$ cat config.mk
export PLATFORM = asap7
export DESIGN_NAME = qpmm_issue_sched
export DESIGN_NICKNAME = d
export VERILOG_FILES = /design/src/rtl/qpmm_issue_sched.sv
export SDC_FILE = /design/constraint.sdc
export NUM_CORES = 1
export LEC_CHECK = 0
export BUFFER_PORTS_ARGS = -buffer_cell BUFx3_ASAP7_75t_R
export CORE_MARGIN = 1.5
export CORE_UTILIZATION = 31
export CORNER = TC
export CTS_BUF_LIST = BUFx8_ASAP7_75t_R
export DETAILED_ROUTE_END_ITERATION = 7
export SKIP_CTS_REPAIR_TIMING = 1
export SYNTH_ARGS = -nofsm -noshare
export SYNTH_HDL_FRONTEND = slang
export SYNTH_SLANG_ARGS = --single-unit
export TNS_END_PERCENT = 1
$ cat constraint.sdc
# times in ps, capacitances in fF
create_clock -name clk -period 530 [get_ports clk]
set_clock_uncertainty 10 [all_clocks]
set_input_delay 53 -clock clk [delete_from_list [all_inputs] [get_ports clk]]
set_output_delay 53 -clock clk [all_outputs]
set_load 1 [all_outputs]
$ cat src/rtl/qpmm_issue_sched.sv
// qpmm_issue_sched: in-order issue scheduler driving the QPMM operand-read and result-write RAM ports.
// Optional feature: define QPMM_HAZARD_CHECK_EN to build the read-after-write stall comparators.
module qpmm_issue_sched #(
    parameter int AW      = 8,
    parameter int RD_LAT  = 3,
    parameter int MUL_LAT = 36
) (
    input  logic          clk,
    input  logic          rstn,
    input  logic          cmd_valid,
    output logic          cmd_ready,
    input  logic [AW-1:0] cmd_a,
    input  logic [AW-1:0] cmd_b,
    input  logic [AW-1:0] cmd_z,
    input  logic          cmd_last,
    output logic          rd_en,
    output logic [AW-1:0] rd_addr_a,
    output logic [AW-1:0] rd_addr_b,
    output logic          wr_en,
    output logic [AW-1:0] wr_addr,
    output logic          busy,
    output logic          done
);
    localparam int D = RD_LAT + MUL_LAT;

    logic [D-1:0]  valid_r;
    logic [D-1:0]  last_r;
    logic [AW-1:0] z_r [D];
    logic          rd_en_r;
    logic [AW-1:0] rd_addr_a_r;
    logic [AW-1:0] rd_addr_b_r;
    logic          wr_en_r;
    logic [AW-1:0] wr_addr_r;
    logic          done_r;
    logic          hazard_s;
    logic          fire_s;

    assign fire_s    = cmd_valid & cmd_ready;
    assign cmd_ready = rstn & ~hazard_s;

    // In-flight tracking: one stage per cycle between read issue and write-back
    always_ff @(posedge clk) begin
        if (!rstn) begin
            valid_r <= {D{1'b0}};
            last_r  <= {D{1'b0}};
            for (int i = 0; i < D; i++) begin
                z_r[i] <= {AW{1'b0}};
            end
        end else begin
            valid_r <= {valid_r[D-2:0], fire_s};
            last_r  <= {last_r[D-2:0], fire_s & cmd_last};
            z_r[0]  <= cmd_z;
            for (int i = 1; i < D; i++) begin
                z_r[i] <= z_r[i-1];
            end
        end
    end

    // Read issue: strobe follows the handshake; addresses hold between commands
    always_ff @(posedge clk) begin
        if (!rstn) begin
            rd_en_r     <= 1'b0;
            rd_addr_a_r <= {AW{1'b0}};
            rd_addr_b_r <= {AW{1'b0}};
        end else begin
            rd_en_r <= fire_s;
            if (fire_s) begin
                rd_addr_a_r <= cmd_a;
                rd_addr_b_r <= cmd_b;
            end
        end
    end

    // Write-back stage: the oldest entry leaves the shift register here
    always_ff @(posedge clk) begin
        if (!rstn) begin
            wr_en_r   <= 1'b0;
            wr_addr_r <= {AW{1'b0}};
            done_r    <= 1'b0;
        end else begin
            wr_en_r <= valid_r[D-1];
            done_r  <= valid_r[D-1] & last_r[D-1];
            if (valid_r[D-1]) begin
                wr_addr_r <= z_r[D-1];
            end
        end
    end

`ifdef QPMM_HAZARD_CHECK_EN
    // RAW check against every pending destination, the write-back cycle included
    always_comb begin
        hazard_s = 1'b0;
        for (int i = 0; i < D; i++) begin
            hazard_s = hazard_s | (valid_r[i] & ((z_r[i] == cmd_a) | (z_r[i] == cmd_b)));
        end
        hazard_s = hazard_s | (wr_en_r & ((wr_addr_r == cmd_a) | (wr_addr_r == cmd_b)));
    end
`else
    assign hazard_s = 1'b0;
`endif

    assign rd_en     = rd_en_r;
    assign rd_addr_a = rd_addr_a_r;
    assign rd_addr_b = rd_addr_b_r;
    assign wr_en     = wr_en_r;
    assign wr_addr   = wr_addr_r;
    assign done      = done_r;
    assign busy      = (|valid_r) | wr_en_r;

endmodule

==> flow_metrics.tcl <==
set metrics [dict create \
    synthDistinctLibCells 13 \
    diodes 0 \
    finalSetupViolCount 0 \
    drv_slew 79 \
    grt_max_degree 156 \
    ir_worst_vdd_mv 2.14 \
    endpoint_kind "output pin" \
    syn_area_per_cell_sq_um 0.137 \
    p_per_area_nw_per_um2 7950 \
    syn-num-nets 1373 \
    start_kind "register" \
    final_nets 1447 \
    io_pins 57 \
    critPathMaxStageDelay_ps 56 \
    first_pass_iters 2 \
    via_per_inst 4.90 \
    fillers 2574 \
    fin_crit_sh_pct 65.6 \
    tritoncts "built" \
    wl_m3_um 717 \
    grt_use_total_pct 2.97 \
    total_power_mw 1.61 \
    ys_seq_area_share_pct 65.8 \
    final_common_cell "INVx1" \
    hp-class "primary input to register" \
    clkTransAtPathRegs_ps 15 \
    clk_latency_ps 85 \
    cp_max_fo 2 \
    die-area_sq_um 750 \
    cts_root_buf "BUFx8" \
    clock.fmax_ghz 2.87 \
    slowest_stage "DFFHQNx1" \
    drc 0 \
    hpwl_um 979 \
    routed_wl_um 1740 \
    syn_to_final_growth_pct 9.84 \
    die_w_um 27.4 \
    path_delay_family "simple AND/OR/NAND/NOR gates" \
    synth_warnings 1 \
    place.gp.congestion 0.502 \
    grt_pass1_wl_um 3150 \
    numCtsBuffers 46 \
    dpl-instance-area_sq_um 191 \
    place_inst 1530 \
    slew-limit-headroom_pct -15.8 \
    rr_worst_depth 3 \
    drt_iter0_markers 219 \
    rsz0062_at_grt "false" \
    outcome "finished with violations" \
    cts_sinks 416 \
    overflow 0 \
    critPathArrivalTime_ps 285 \
    row_count 89 \
    required_ps 467 \
    drtAntennaViolNets 0 \
    dr_wl_m4_um 125 \
    wl_m2_um 833 \
    top_layer_used "M5" \
    tightest_slew_ps 371 \
    violations "slew limit" \
    netlist_area_sq_um 184 \
    cp.depth 5 \
    cts_htree_levels 2 \
    worst-path-buf-inv 1 \
    fin_area_sq_um 202 \
    synthCells 1345 \
    drive_gt1_share_pct 38.1 \
    whs_path_depth 4 \
    finalHoldViolations 0 \
    io_buffer_count 56 \
    cellLeakagePower_nw 193 \
    fin_crit_ps 348 \
    vias 7952 \
    mostFrequentLayoutCells "INVx1 (442), DFFHQNx1 (416), AND2x2 (390)" \
    die_h_um 27.4 \
    final_cells 1623 \
    cts_buffer_depth 3 \
    cp_cell_sequence "AND4x1 > AND5x1 > AND4x2 > NAND2x2 > BUFx3" \
    grt_pass1_vias 7718 \
    ys_seq_elements 416 \
    crit_type "register to output pin" \
    tns_ps 0 \
    holdWs_ps 7.06 \
    core_area_sq_um 585 \
    wl_per_cell_um 1.07 \
    initial_core_util_pct 31.5 \
    max-cap-violations 0 \
]
cells in the mapped netlist:
| master | n | area (sq um) |
|---|---|---|
| AND4x2 | 1 | 0.117 |
| INVx1 | 423 | 18.5 |
| AND4x1 | 7 | 0.714 |
| DFFHQNx1 | 416 | 121 |
| BUFx2 | 50 | 3.65 |
| AND2x2 | 390 | 34.1 |
| INVx2 | 1 | 0.0583 |
| OA211x2 | 24 | 2.80 |
| NAND2x1 | 24 | 2.10 |
| AND3x1 | 3 | 0.262 |
| NAND2x2 | 1 | 0.146 |
| AND5x1 | 3 | 0.350 |
| BUFx3 | 2 | 0.175 |
final timing paths:
path	endpoint	slack [ps]	startpoint
setup / recovery	busy	182	valid_r[17]
hold / removal	rd_addr_a[3]	7	cmd_a[3]
setup reg to reg	wr_addr[2]	356	valid_r[38]
hold reg to reg	done	44	last_r[38]
worst min-delay path: cells and delay by family:
family	cells	cell delay, ps
AND/OR/NAND/NOR	1	8
AO/OA/AOI/OAI	1	33
buffers and inverters	2	21
power by group:
group	internal (mW)	switching, mW
clock	0.328	0.300
combinational	0.0177	0.0218
sequential	0.939	0.00165
layout make-up:
type	instances	area, sq um	share of cell area, %
inverters	424	18.6	9.17
well taps	178	5.19	2.56
multi-input cells	453	40.6	20.1
clock inverters	24	1.21	0.598
clock buffers	50	8.75	4.32
repair buffers	78	6.81	3.36
flip-flops and latches	416	121	59.9
through the flow:
stage,util (%),setup WS (ps)
detailed placement,32.7,255
global placement,32.7,258
floorplan,-,298
CTS,34.4,174
finish,34.6,182
global route,34.6,168
cells by family after synthesis:
kind of cell	Yosys count	share of synthesized area, %
buf+inv	476	12.1
simple gates	429	20.5
flops	416	65.8
compound gates	24	1.52
registers in the layout (all words and copies together) (netlist names):
signal,flops
z_r,312
done,1
last_r,39
valid_r,39
rd_addr_b,8
wr_en,1
rd_addr_a,8
wr_addr,8
per-layer routing:
metal	up-vias	track usage, %
M7	-	0
M4	71	1.44
M5	0	1.05
M6	0	0
M3	157	5.21
M2	3917	6.99
M1	3807	-
No activity file was read; power rests on OpenSTA's default activity.
